<file path="src/rtl/rv32im_mem_arb.sv">
// rv32im_mem_arb: arbitrates one memory port between instruction fetch and load/store
// Ports:
//   clk_i, rst_ni          clock, async active-low reset
//   if_*                   fetch request (req/addr) and response (gnt/rvalid/rdata/err)
//   ls_*                   load/store request (req/we/be/addr/wdata) and response
//   mem_*                  external memory request (req/we/be/addr/wdata) and response (gnt/rvalid/rdata)
//   busy_o                 a transaction is in flight
module rv32im_mem_arb #(
    parameter int ADDR_W        = 32,
    parameter int DATA_W        = 32,
    parameter int TIMEOUT       = 255,
    parameter int MAX_LS_STREAK = 4
) (
    input  logic              clk_i,
    input  logic              rst_ni,
    input  logic              if_req_i,
    input  logic [ADDR_W-1:0] if_addr_i,
    output logic              if_gnt_o,
    output logic              if_rvalid_o,
    output logic [DATA_W-1:0] if_rdata_o,
    output logic              if_err_o,
    input  logic              ls_req_i,
    input  logic              ls_we_i,
    input  logic [3:0]        ls_be_i,
    input  logic [ADDR_W-1:0] ls_addr_i,
    input  logic [DATA_W-1:0] ls_wdata_i,
    output logic              ls_gnt_o,
    output logic              ls_rvalid_o,
    output logic [DATA_W-1:0] ls_rdata_o,
    output logic              ls_err_o,
    output logic              mem_req_o,
    output logic              mem_we_o,
    output logic [3:0]        mem_be_o,
    output logic [ADDR_W-1:0] mem_addr_o,
    output logic [DATA_W-1:0] mem_wdata_o,
    input  logic              mem_gnt_i,
    input  logic              mem_rvalid_i,
    input  logic [DATA_W-1:0] mem_rdata_i,
    output logic              busy_o
);
    localparam int SW = ($clog2(MAX_LS_STREAK + 1) < 3) ? 3 : $clog2(MAX_LS_STREAK + 1);
    localparam logic [SW-1:0] STREAK_MAX = SW'(MAX_LS_STREAK);
    localparam logic [15:0] TMO_LAST = 16'(TIMEOUT - 1);

    typedef enum logic [1:0] {IDLE, REQ, WAIT} state_t;

    state_t            state, state_nxt;
    logic              owner_ls;
    logic              we_q;
    logic [3:0]        be_q;
    logic [ADDR_W-1:0] addr_q;
    logic [DATA_W-1:0] wdata_q;
    logic [15:0]       cnt;
    logic [SW-1:0]     streak;
    logic              ls_gnt, if_gnt, done, tmo, fin;

    // a completing response in the same cycle as the timeout takes precedence
    assign tmo = (state != IDLE) && (cnt == TMO_LAST);
    assign fin = done || tmo;

    always_comb begin
        state_nxt = state;
        ls_gnt    = 1'b0;
        if_gnt    = 1'b0;
        done      = 1'b0;
        case (state)
            IDLE: begin
                // grants are combinational, so they are masked while reset is held
                ls_gnt    = rst_ni && ls_req_i && !(if_req_i && streak == STREAK_MAX);
                if_gnt    = rst_ni && if_req_i && !ls_gnt;
                state_nxt = (ls_gnt || if_gnt) ? REQ : IDLE;
            end
            REQ:     state_nxt = tmo ? IDLE : mem_gnt_i ? WAIT : REQ;
            WAIT: begin
                done      = mem_rvalid_i;
                state_nxt = (mem_rvalid_i || tmo) ? IDLE : WAIT;
            end
            default: state_nxt = IDLE;
        endcase
    end

    always_ff @(posedge clk_i or negedge rst_ni) begin
        if (!rst_ni) begin
            state    <= IDLE;
            owner_ls <= 1'b0;
            we_q     <= 1'b0;
            be_q     <= '0;
            addr_q   <= '0;
            wdata_q  <= '0;
            cnt      <= '0;
            streak   <= '0;
        end else begin
            state <= state_nxt;
            cnt   <= (ls_gnt || if_gnt) ? '0 : (state != IDLE) ? cnt + 16'd1 : cnt;
            if (ls_gnt) begin
                owner_ls <= 1'b1;
                we_q     <= ls_we_i;
                be_q     <= ls_be_i;
                addr_q   <= ls_addr_i;
                wdata_q  <= ls_wdata_i;
                streak   <= if_req_i ? ((streak == STREAK_MAX) ? streak : streak + SW'(1)) : '0;
            end else if (if_gnt) begin
                owner_ls <= 1'b0;
                we_q     <= 1'b0;
                be_q     <= 4'hF;
                addr_q   <= if_addr_i & ~ADDR_W'(3);
                wdata_q  <= '0;
                streak   <= '0;
            end
        end
    end

    assign if_gnt_o    = if_gnt;
    assign ls_gnt_o    = ls_gnt;
    assign busy_o      = state != IDLE;
    assign mem_req_o   = (state == REQ) && !tmo;
    assign mem_we_o    = mem_req_o && we_q;
    assign mem_be_o    = mem_req_o ? be_q : '0;
    assign mem_addr_o  = mem_req_o ? addr_q : '0;
    assign mem_wdata_o = mem_req_o ? wdata_q : '0;
    assign if_rvalid_o = fin && !owner_ls;
    assign ls_rvalid_o = fin && owner_ls;
    assign if_err_o    = if_rvalid_o && !done;
    assign ls_err_o    = ls_rvalid_o && !done;
    assign if_rdata_o  = (done && !owner_ls) ? mem_rdata_i : '0;
    assign ls_rdata_o  = (done && owner_ls) ? mem_rdata_i : '0;
endmodule

</file>
<file path="config.mk">
export PLATFORM = ihp-sg13g2
export DESIGN_NAME = rv32im_mem_arb
export DESIGN_NICKNAME = d
export VERILOG_FILES = /design/src/rtl/rv32im_mem_arb.sv
export SDC_FILE = /design/constraint.sdc
export NUM_CORES = 1
export LEC_CHECK = 0
export ABC_CLOCK_PERIOD_IN_PS = 950
export BUFFER_PORTS_ARGS = -buffer_cell sg13g2_buf_2
export CAP_MARGIN = 15
export CORE_ASPECT_RATIO = 1.2
export CORE_MARGIN = 20
export CORE_UTILIZATION = 43
export DETAILED_ROUTE_END_ITERATION = 16
export PLACE_DENSITY = 0.87
export SLEW_MARGIN = 20
export SYNTH_ARGS = -nofsm -noshare
export SYNTH_HDL_FRONTEND = slang
export SYNTH_SLANG_ARGS = --single-unit
</file>
<file path="constraint.sdc">
create_clock -name clk_i -period 0.95 [get_ports clk_i]
set_input_delay 0.095 -clock clk_i [delete_from_list [all_inputs] [get_ports clk_i]]
set_output_delay 0.095 -clock clk_i [all_outputs]
set_load 0.02 [all_outputs]
</file>
==> metrics.md, run 1 <==
| Metric | Value |
|---|---|
| Crit. End Element | primary output |
| Slew Viols, Final | 0 |
| Critical Path RT | 0.85 ns |
| GR Util All Layers | 0.141 |
| Worst-path fanout max | 8 |
| WHS | 0.0127 ns |
| Fmax | 635 MHz |
| Min cycle time layout | 1.57 ns |
| Hold WC Path Type | primary input to register |
| CTS tree | done |
| Fin worst setup slack | -0.625 ns |
| CTS sink count | 91 |
| Initial antenna violation count | 0 |
| Final Util | 0.894 |
| Worst stage delay on the critical path | approximately 0.2 ns |
| PD cells | 1170 mW/mm^2 |
| Die ar. | 0.0345 mm^2 |
| Top cell type's share of synthesized area | 0.490 |
| Maximum Capacitance Violations | 0 |
| DIE WIDTH | about 170 um |
| FF+latch count, synth | 91 |
| Synth Instances | 552 |
| Final Hold Fails | 0 |
| Core area | 0.0205 mm^2 |
| Ant. Diodes | 0 |
| Vias in the first global route | about 6,200 |
| Top-level I/O count | 280 |
| Violated checks | fanout limit, setup timing |
| Die Height | 199 um |
| Metal2 Routed Length | 22.1 mm |
| Peak supply drop | 27,200 uV |
| CP arrival | 1.48 ns |
| # rows | 41 |
| CP max-delay cell | and3_1 |
| # Taps | 0 |
| Top cells by area, synth | dfrbpq_1 (49%), and2_1 (14%), mux2_1 (13%), o21ai_1 (4.1%), nand2_1 (3.5%) |
| Fillers | 417 |
| Mapped Avg Cell Area | 16.5 um^2 |
| Type of origin of the critical path | register |
| Crit-path most repeated cell | buf_8 |
| Seq/Total Area, Yosys | 0.490 |
| Final Cell Area | ~0.018 mm^2 |
| First-pass GRT wire length | 52.8 mm |
| Remaining antenna violation count | 0 |
| Final setup violation count | 231 |
| Yosys warns | 1 |
| Share of cells above drive strength 1 | 0.535 |
| Max-fanout violation count | 1 |
| CTS Root Cell | buf_8 |
| Iteration-0 DRC Markers | 809 |
| Crit-path cells | nor4_2 > and3_1 > a21oi_2 > buf_8 > buf_16 > buf_1 > and2_2 > buf_8 |
| Wire length per cell | 41.1 um |
| Nets@finish | between 1,000 and 1,500 |
| Initial core utilization | 0.443 |
| Status | finished with violations |
| Post-place instance area | ~0.013 mm^2 |
| Grt total ovfl | 0 |
| Clock Tree Buf Depth | 2 |
| Yosys cell types | 31 |
| DRT Wirelength | 43.5 mm |
| Area leader, netlist | dfrbpq_1 |
| Setup Skew | approximately 0.010 ns |
| First drt pass iteration count | 5 |
| CTS Buf Count | 17 |
| Synth Net Count | 691 |
| Synth Cell Area | just over 0.009 mm^2 |
| Slew margin rel. | 0.889 |
| Slew at the pin closest to its max-slew limit | 0.280 ns |
| Vias | approximately 7,000 |
| IO Port Bufs | 277 |
| Static Leakage | 456 nW |
| H-tree depth | 4 |
| Synth-to-Final Area Change | 102% |
| Worst skew pair latency | 0.30 ns |
| Setup Crit Path Kind | register to primary output |
| Pin count of the biggest net entering global routing | 17 |
| Remaining DRCs | 0 |
| RSZ-0062 raised after global routing | yes |
| Wire length on Metal3 | between 15 and 20 mm |
| Detail Placement HPWL | 21.5 mm |
| Vias per cell | approximately 6.6 |
| Metal4 wire length | around 4.6 mm |
| Clock-pin transition on the worst setup and hold timing paths | ~0.03 ns |
| Period Utilization, post-route | 1.66 |
| Gpl congestion | 0.656 |
-- cell families after synthesis --
group / after synthesis / synth area share
xor+xnor: 11 / 0.0175
simple gates: 244 / 0.240
compound gates: 53 / 0.0550
flops: 91 / 0.490
mux: 63 / 0.126
buf+inv: 90 / 0.0722
-- synth_stat cells --
cell	n
or2_1	1
a22oi_1	4
nand4_1	6
nor2b_1	4
xor2_1	4
nor4_1	3
inv_1	54
nor2_1	19
and2_1	136
xnor2_1	7
nor3_2	1
dfrbpq_1	91
nand2b_1	1
nor2_2	3
nand3_1	13
nor4_2	1
mux2_1	63
o21ai_1	41
or4_1	2
nand2_2	1
a21oi_1	5
and3_1	3
a21o_1	2
buf_4	11
nor3_1	3
nand2_1	44
or4_2	1
buf_1	13
and4_1	2
buf_2	12
a21oi_2	1
-- state kept, by name, indices dropped and copies added (netlist names) --
| signal | cells |
|---|---|
| wdata_q | 32 |
| we_q | 1 |
| owner_ls | 1 |
| cnt | 16 |
| addr_q | 32 |
| be_q | 4 |
| streak | 3 |
| state | 2 |
-- worst paths after layout --
| path | end | cells after the start | start | slack, ns |
|---|---|---|---|---|
| worst max-delay path | mem_wdata_o[28] | 8 | cnt[12] | -0.62 |
| worst min-delay path | addr_q[16] | 2 | ls_addr_i[16] | 0.01 |
| worst max register to register | wdata_q[24] | 11 | state[1] | -0.38 |
| worst min register to register | wdata_q[20] | 2 | wdata_q[20] | 0.30 |
| max in group asynchronous | wdata_q[3] | 4 | rst_ni | 0.31 |
| min in group asynchronous | cnt[8] | 2 | rst_ni | 0.28 |
-- power breakdown --
group          switching, mW  internal [mW]
clock network           1.36           2.63
logic                   3.89           5.36
registers              0.890           7.36
total                   6.14           15.4
-- per-layer routing --
layer	vias up	track usage	share of wire
Metal5	-	0	0.0013
Metal4	6	0.0203	0.11
Metal3	560	0.185	0.38
Metal2	3530	0.391	0.51
Metal1	2859	-	-
-- worst max-delay path: cells and delay by family, from the launching register on --
kind,cells,cell delay (ns)
and+or+nand+nor,3,0.49
DFF,1,0.19
buffers and inverters,4,0.39
AOI/OAI and AO/OA,1,0.11
-- placed cells by master, fill, tap and decap left out, types with 7 or more instances in the layout --
master and instances:
dfrbpq_1 80, nor2_1 16, xnor2_1 7, inv_1 57, and2_1 43, and2_2 93, nand3_1 13, dfrbpq_2 11
dlygate4sd3_1 68, nand2_2 41, buf_16 44, buf_2 191, buf_1 71, mux2_1 63, buf_4 9, o21ai_1 41
buf_8 155
-- per-stage QoR --
step / worst slack (ns) / power [mW] / TNS, ns / std cells
floorplan: -0.0208 / 11.1 / -0.431 / 552
global placement: -0.185 / 13.1 / -19.77 / 922
detailed placement: -0.229 / 13.3 / -25.47 / 922
CTS: -0.506 / 19.1 / -71.55 / 1053
global route: -0.690 / 22.0 / -106.44 / 1059
finish: -0.625 / 21.5 / -91.39 / 1059
-- what timing repair did --
action	in CTS	in global routing
endpoints found under the hold margin	68	0
cloned	0	0
endpoints found under the setup margin	227	230
gates resized for setup	201	169
setup buffers	34	19
hold buffers	68	0
pin swaps	78	37
-- layout make-up --
class,instances,area [um^2],area share
Sequential cell,91,4480,0.244
Clock buffer,25,807,0.0440
Timing Repair Buffer,513,8330,0.454
Inverter,54,319,0.0174
Multi-Input combinational cell,371,4390,0.239
Clock inverter,5,27.2,0.00148
Note: power is estimated with default switching activity, not from simulation.
==> inputs of run 2 (changes only) <==
--- a/config.mk
+++ b/config.mk
@@ -5,14 +5,14 @@
 export SDC_FILE = /design/constraint.sdc
 export NUM_CORES = 1
 export LEC_CHECK = 0
-export ABC_CLOCK_PERIOD_IN_PS = 950
+export ABC_CLOCK_PERIOD_IN_PS = 1750
 export BUFFER_PORTS_ARGS = -buffer_cell sg13g2_buf_2
 export CAP_MARGIN = 15
 export CORE_ASPECT_RATIO = 1.2
 export CORE_MARGIN = 20
-export CORE_UTILIZATION = 43
+export CORE_UTILIZATION = 45
 export DETAILED_ROUTE_END_ITERATION = 16
-export PLACE_DENSITY = 0.87
+export PLACE_DENSITY = 0.74
 export SLEW_MARGIN = 20
 export SYNTH_ARGS = -nofsm -noshare
 export SYNTH_HDL_FRONTEND = slang
==> constraint.sdc (replaced) <==
create_clock -name clk_i -period 1.75 [get_ports clk_i]
set_input_delay 0.175 -clock clk_i [delete_from_list [all_inputs] [get_ports clk_i]]
set_output_delay 0.175 -clock clk_i [all_outputs]
set_load 0.02 [all_outputs]
==> metrics.md, run 2 (synthesized netlist as in run 1, its figures left out) <==
| Metric | Value |
|---|---|
| Ant. Diodes | 0 (unchanged) |
| Maximum Capacitance Violations | 0 (unchanged) |
| Pin count of the biggest net entering global routing | 17 (unchanged) |
| Initial core utilization | 0.464 (was 0.443) |
| Combinational share of power | 0.287 (was 0.430) |
| Net Sw Power | 2.27 mW (was 6.14 mW) |
| Post-place instance area | 0.0118 mm^2 (was 0.0126 mm^2) |
| R2R setup slack | 0.45 ns (was -0.38 ns) |
| Nets@finish | 1,018 (was 1,187) |
| H-tree depth | 4 (unchanged) |
| Wire length per cell | 28.1 um (was 41.1 um) |
| First drt pass iteration count | 4 (was 5) |
| Vias per cell | 5.40 (was 6.57) |
| Violated checks | fanout limit (was fanout limit, setup timing) |
| Clock-pin transition on the worst setup and hold timing paths | 0.03 ns (about the same) |
| Hold WC Path Type | primary input to register (unchanged) |
| Status | finished with violations (unchanged) |
| Commonest non-fill, non-tap cell in the layout | buf_2 (unchanged) |
| WHS | 0.0504 ns (was 0.0127 ns) |
| IO Port Bufs | 277 (unchanged) |
| Core area | 0.0196 mm^2 (was 0.0205 mm^2) |
| Fmax | 628 MHz |
| Worst-path fanout max | 8 (unchanged) |
| Fin worst setup slack | 0.157 ns (was -0.625 ns) |
| Remaining DRCs | 0 (unchanged) |
| Synth-to-Final Area Change | 38.5% (was 102%) |
| Die Height | 196 um (was 199 um) |
| Vias in the first global route | 4,897 (was 6,227) |
| GR Util All Layers | 0.0984 (was 0.141) |
| Static Leakage | 542 nW (was 456 nW) |
| CTS sink count | 91 (unchanged) |
| Int Pwr | 6.59 mW (was 15.4 mW) |
| Final Cell Area | 0.0126 mm^2 (was 0.0184 mm^2) |
| First-pass GRT wire length | 36.3 mm (was 52.8 mm) |
| Slew at the pin closest to its max-slew limit | 0.297 ns (was 0.280 ns) |
| Critical Path RT | 1.57 ns (was 0.85 ns) |
| Worst skew pair latency | 0.30 ns (about the same) |
| Flop pwr share | 0.486 (was 0.384) |
| CP Buf/Inv Count | 3 (was 4) |
| Slew Viols, Final | 0 (unchanged) |
| Final Hold Fails | 0 (unchanged) |
| Remaining antenna violation count | 0 (unchanged) |
| Clock share of power | 0.227 (was 0.186) |
| Largest regs | addr_q: 32 flops, wdata_q: 32 flops, cnt: 16 flops (unchanged) |
| Setup Crit Path Kind | register to primary output (unchanged) |
| CTS Root Cell | buf_8 (unchanged) |
| Clock Tree Buf Depth | 2 (unchanged) |
| Initial antenna violation count | 0 (unchanged) |
| Worst slack at placement | 0.268 ns (was -0.229 ns) |
| Worst stage delay on the critical path | 0.23 ns (was 0.20 ns) |
| Switching Fraction | 0.256 (was 0.286) |
| Final setup violation count | 0 (was 231) |
| RSZ-0062 raised after global routing | no (was yes) |
| R2R Path Start | state[0] (was state[1]) |
| Hold path start | ls_wdata_i[10] (was ls_addr_i[16]) |
| # Taps | 0 (unchanged) |
| Kind of cell adding the most delay to the critical path | simple AND/OR/NAND/NOR gates (unchanged) |
| CTS Buf Count | 17 (unchanged) |
| R2R cell count | 6 (was 11) |
| Min cycle time layout | 1.59 ns |
| Crit. End Element | primary output (unchanged) |
| Fillers | 964 (was 417) |
| Max-fanout violation count | 1 (unchanged) |
| Hold path depth | 3 (was 2) |
| Die ar. | 0.0332 mm^2 (was 0.0345 mm^2) |
| Grt total ovfl | 0 (unchanged) |
| Peak supply drop | 10,900 uV (was 27,200 uV) |
| CTS tree | done (unchanged) |
| Top-level I/O count | 280 (unchanged) |
| WHS Endpoint | wdata_q[10] (was addr_q[16]) |
| CP arrival | 1.42 ns (was 1.48 ns) |
| Setup Skew | 0.00895 ns (was 0.00999 ns) |
| Gpl congestion | 0.620 (was 0.656) |
| # rows | 40 (was 41) |
| Type of origin of the critical path | register (unchanged) |
| RR Endpoint | addr_q[6] (was wdata_q[24]) |
| Most frequent cells in the layout | buf_2 (294), and2_1 (136), dfrbpq_1 (91), mux2_1 (63), inv_1 (59) (was buf_2 (191), buf_8 (155), and2_2 (93), dfrbpq_1 (80), buf_1 (71)) |
| Vias | 4,765 (was 6,955) |
| Crit-path cells | nor4_2 > and3_1 > a21oi_2 > buf_4 > buf_1 > and2_1 > buf_2 (was nor4_2 > and3_1 > a21oi_2 > buf_8 > buf_16 > buf_1 > and2_2 > buf_8) |
| Setup TNS | 0 ns (was -91.39 ns) |
| Share of cells above drive strength 1 | 0.372 (was 0.535) |
| PD cells | 702 mW/mm^2 (was 1170 mW/mm^2) |
| Detail Placement HPWL | 20.8 mm (was 21.5 mm) |
| Iteration-0 DRC Markers | 206 (was 809) |
| Slew margin rel. | 0.881 (was 0.889) |
| DRT Wirelength | 24.8 mm (was 43.5 mm) |
| DIE WIDTH | 170 um (was 173 um) |
| Period Utilization, post-route | 0.910 |
| CP max-delay cell | dfrbpq_1 (was and3_1) |
[run 2: worst register-to-register path, stage delays in order, from the launching register on]
cell and delay, ns:
dfrbpq_1 0.21, nor2_2 0.16, nand3_1 0.14, buf_2 0.17, buf_1 0.21, mux2_1 0.17
mux2_1 0.11
[run 2: layer usage]
metal   share of wire  up-vias  global-route usage  routed length (um)
Metal5              0        -                   0                   0
Metal4          0.020        0             0.00244                 489
Metal3           0.48       66               0.160               11800
Metal2           0.50     2191               0.240               12500
Metal1              -     2508                   -                   -
[run 2: how the worst max path moves through the flow]
| stage | cells past startpoint | from | slack, ns | endpoint |
|---|---|---|---|---|
| 3_5_place_dp | 7 | cnt[10] | 0.27 | mem_wdata_o[6] |
| 2_1_floorplan | 7 | cnt[8] | 0.63 | mem_wdata_o[22] |
| 6_report | 7 | cnt[0] | 0.16 | mem_be_o[1] |
| 4_1_cts | 7 | cnt[4] | 0.02 | mem_wdata_o[6] |
| 3_3_place_gp | 7 | cnt[10] | 0.30 | mem_wdata_o[2] |
| 5_1_grt | 7 | cnt[0] | 0.0003 | mem_addr_o[15] |
[run 2: cell type report]
type	instances	area, um^2	area share
flip-flops and latches	91	4460	0.354
repair buffers	344	3070	0.243
multi-input cells	371	4010	0.318
clock inverters	5	27.2	0.00216
inverters	54	294	0.0233
clock buffers	17	749	0.0594
[run 2: power groups by stage]
stage | Clock [mW] | Combinational [mW] | Sequential (mW)
after floorplan | 0 | 1.69 | 4.21
after global placement | 0 | 2.44 | 4.31
after detailed placement | 0 | 2.51 | 4.33
after CTS | 2.04 | 2.54 | 4.31
after global routing | 2.12 | 2.75 | 4.38
final | 2.01 | 2.54 | 4.31
[run 2: metrics by stage]
stage,utilization,total power [mW],std cells
floorplan,-,5.90,552
global placement,0.600,6.75,856
detailed placement,0.600,6.84,856
CTS,0.640,8.89,878
global route,0.643,9.26,882
finish,0.643,8.85,882
[run 2: repair_timing]
| action | in CTS | in global routing |
|---|---|---|
| hold buffers | 0 | 0 |
| setup endpoints to repair | 24 | 82 |
| pin swaps | 0 | 2 |
| resized for setup | 3 | 12 |
| setup buffers | 0 | 4 |
==> inputs of run 3 (changes only) <==
--- a/config.mk
+++ b/config.mk
@@ -8,7 +8,7 @@
 export ABC_CLOCK_PERIOD_IN_PS = 1750
 export BUFFER_PORTS_ARGS = -buffer_cell sg13g2_buf_2
 export CAP_MARGIN = 15
-export CORE_ASPECT_RATIO = 1.2
+export CORE_ASPECT_RATIO = 0.5
 export CORE_MARGIN = 20
 export CORE_UTILIZATION = 45
 export DETAILED_ROUTE_END_ITERATION = 16
==> metrics.md, run 3 (synthesized netlist as in run 1, its figures left out) <==
| Metric | Value |
|---|---|
| Status | finished with violations (unchanged) |
| Violated checks | fanout limit (unchanged) |
| Clock share of power | 0.227 (about the same) |
| Worst-path fanout max | 8 (unchanged) |
| Share of cells above drive strength 1 | 0.364 (was 0.372) |
| Core area | 0.0190 mm^2 (was 0.0196 mm^2) |
| Min cycle time layout | 1.65 ns (was 1.59 ns) |
| Final setup violation count | 0 (unchanged) |
| Maximum Capacitance Violations | 0 (unchanged) |
| Slew at the pin closest to its max-slew limit | 0.290 ns (was 0.297 ns) |
| DIE WIDTH | 241 um (was 170 um) |
| Total power | 8.82 mW (was 8.85 mW) |
| Ant. Diodes | 0 (unchanged) |
| Static Leakage | 492 nW (was 542 nW) |
| Slew Viols, Final | 0 (unchanged) |
| Crit. End Element | primary output (unchanged) |
| Worst skew pair latency | 0.30 ns (about the same) |
| CTS tree | done (unchanged) |
| Vias | 4,667 (was 4,765) |
| Net Sw Power | 2.23 mW (was 2.27 mW) |
| Gpl congestion | 0.612 (was 0.620) |
| Fillers | 946 (was 964) |
| Iteration-0 DRC Markers | 248 (was 206) |
| Combinational share of power | 0.285 (was 0.287) |
| Initial antenna violation count | 0 (unchanged) |
| Final Hold Fails | 0 (unchanged) |
| GR Util All Layers | 0.0885 (was 0.0984) |
| First drt pass iteration count | 4 (unchanged) |
| Remaining antenna violation count | 0 (unchanged) |
| Type of origin of the critical path | register (unchanged) |
| Int Pwr | 6.60 mW (was 6.59 mW) |
| Max-fanout violation count | 1 (unchanged) |
| Grt total ovfl | 0 (unchanged) |
| Remaining DRCs | 0 (unchanged) |
| Setup Crit Path Kind | register to primary output (unchanged) |
| First-pass GRT wire length | 34.2 mm (was 36.3 mm) |
| Most frequent cells in the layout | buf_2 (289), and2_1 (136), dfrbpq_1 (90), mux2_1 (63), inv_1 (59) (was buf_2 (294), and2_1 (136), dfrbpq_1 (91), mux2_1 (63), inv_1 (59)) |
| Setup TNS | 0 ns (unchanged) |
| Crit-path most repeated cell | buf_2 |
| Crit-path cells | nor2b_1 > nand2_2 > nor2_2 > buf_1 > buf_2 > and2_1 > buf_2 (was nor4_2 > and3_1 > a21oi_2 > buf_4 > buf_1 > and2_1 > buf_2) |
| Hold WC Path Type | primary input to register (unchanged) |
| Period Utilization, post-route | 0.942 (was 0.910) |
| Vias in the first global route | 4,805 (was 4,897) |
| Post-CTS Hold Fix Bufs | 0 (unchanged) |
| Synth-to-Final Area Change | 38.4% (was 38.5%) |
| CTS Root Cell | buf_8 (unchanged) |
| CP arrival | 1.47 ns (was 1.42 ns) |
| Clock-pin transition on the worst setup and hold timing paths | 0.03 ns (about the same) |
| CTS Buf Count | 17 (unchanged) |
| # Taps | 0 (unchanged) |
| WHS | 0.0475 ns (was 0.0504 ns) |
| Slew margin rel. | 0.884 (was 0.881) |
| Fmax | 607 MHz (was 628 MHz) |
| CP max-delay cell | dfrbpq_1 (unchanged) |
| CTS sink count | 91 (unchanged) |
| Clock Tree Buf Depth | 2 (unchanged) |
| Largest regs | addr_q: 32 flops, wdata_q: 32 flops, cnt: 16 flops (unchanged) |
| Vias per cell | 5.29 (was 5.40) |
| Initial core utilization | 0.480 (was 0.464) |
| Critical Path RT | 1.57 ns (about the same) |
| # rows | 25 (was 40) |
| IO Port Bufs | 277 (unchanged) |
| Die Height | 141 um (was 196 um) |
| Top-level I/O count | 280 (unchanged) |
| DRT Wirelength | 23.8 mm (was 24.8 mm) |
| Nets@finish | 1,019 (was 1,018) |
| Detail Placement HPWL | 20.0 mm (was 20.8 mm) |
| Peak supply drop | 6640 uV (was 10,900 uV) |
| Commonest non-fill, non-tap cell in the layout | buf_2 (unchanged) |
| Pin count of the biggest net entering global routing | 17 (unchanged) |
| Flop pwr share | 0.488 (was 0.486) |
| Worst stage delay on the critical path | 0.23 ns (about the same) |
| H-tree depth | 4 (unchanged) |
| PD cells | 701 mW/mm^2 (was 702 mW/mm^2) |
| Wire length per cell | 27.0 um (was 28.1 um) |
| Setup Skew | 0.00865 ns (was 0.00895 ns) |
| Switching Fraction | 0.252 (was 0.256) |
| Die ar. | 0.0339 mm^2 (was 0.0332 mm^2) |
-- run 3: cell count changes in the layout (fill, tap and decap cells not counted) --
cell and delta:
buf_1 +8, buf_2 -5, dfrbpq_2 +1, dfrbpq_1 -1
buf_4 -3, a21oi_2 -1, a21oi_1 +1, buf_8 +1
-- run 3: critical path: cells and delay by family, from the launching register on --
kind          cells  cell delay (ns)
buf+inv           3             0.42
simple gates      4             0.52
flops             1             0.23
-- run 3: final timing paths --
check	endpoint	slack, ns	start	cells past startpoint
worst max register to register	addr_q[21]	0.40	state[1]	6
worst min-delay path	wdata_q[27]	0.05	ls_wdata_i[27]	3
worst min register to register	wdata_q[24]	0.28	wdata_q[24]	2
worst max-delay path	ls_rdata_o[15]	0.10	state[1]	7
min in group asynchronous	cnt[4]	0.24	rst_ni	2
max in group asynchronous	addr_q[12]	0.77	rst_ni	5
-- run 3: stage by stage --
step	worst slack, ns	cells	utilization	cell area (um^2)
2_1_floorplan	0.628	552	-	9100
3_3_place_gp	0.330	860	0.620	11800
3_5_place_dp	0.256	860	0.620	11800
4_1_cts	0.00488	882	0.662	12600
5_1_grt	-0.0137	883	0.664	12600
6_report	0.102	883	0.664	12600
-- run 3: final cells by class --
| type | count | area, um^2 | share of cell area |
|---|---|---|---|
| clock buffers | 17 | 749 | 0.0595 |
| clock inverters | 5 | 27.2 | 0.00216 |
| inverters | 54 | 294 | 0.0233 |
| multi-input cells | 371 | 4010 | 0.318 |
| flip-flops and latches | 91 | 4460 | 0.354 |
| repair buffers | 345 | 3060 | 0.243 |
-- run 3: timing repair --
action | CTS | global route
pin swaps | 0 | 1
setup buffers | 0 | 1
setup endpoints to repair | 28 | 65
gates resized for setup | 3 | 12
-- run 3: power by group through the flow --
stage / registers [mW] / clock network (mW) / logic [mW]
CTS: 4.31 / 2.03 / 2.52
global route: 4.37 / 2.09 / 2.74
global placement: 4.32 / 0 / 2.44
finish: 4.31 / 2.00 / 2.51
floorplan: 4.21 / 0 / 1.69
detailed placement: 4.32 / 0 / 2.51
-- run 3: routing by layer --
| metal | wire length (um) | up-vias | GRT usage |
|---|---|---|---|
| Metal5 | 0 | - | 0 |
| Metal4 | 594 | 0 | 0.000917 |
| Metal1 | - | 2500 | - |
| Metal3 | 10100 | 84 | 0.134 |
| Metal2 | 13100 | 2083 | 0.231 |
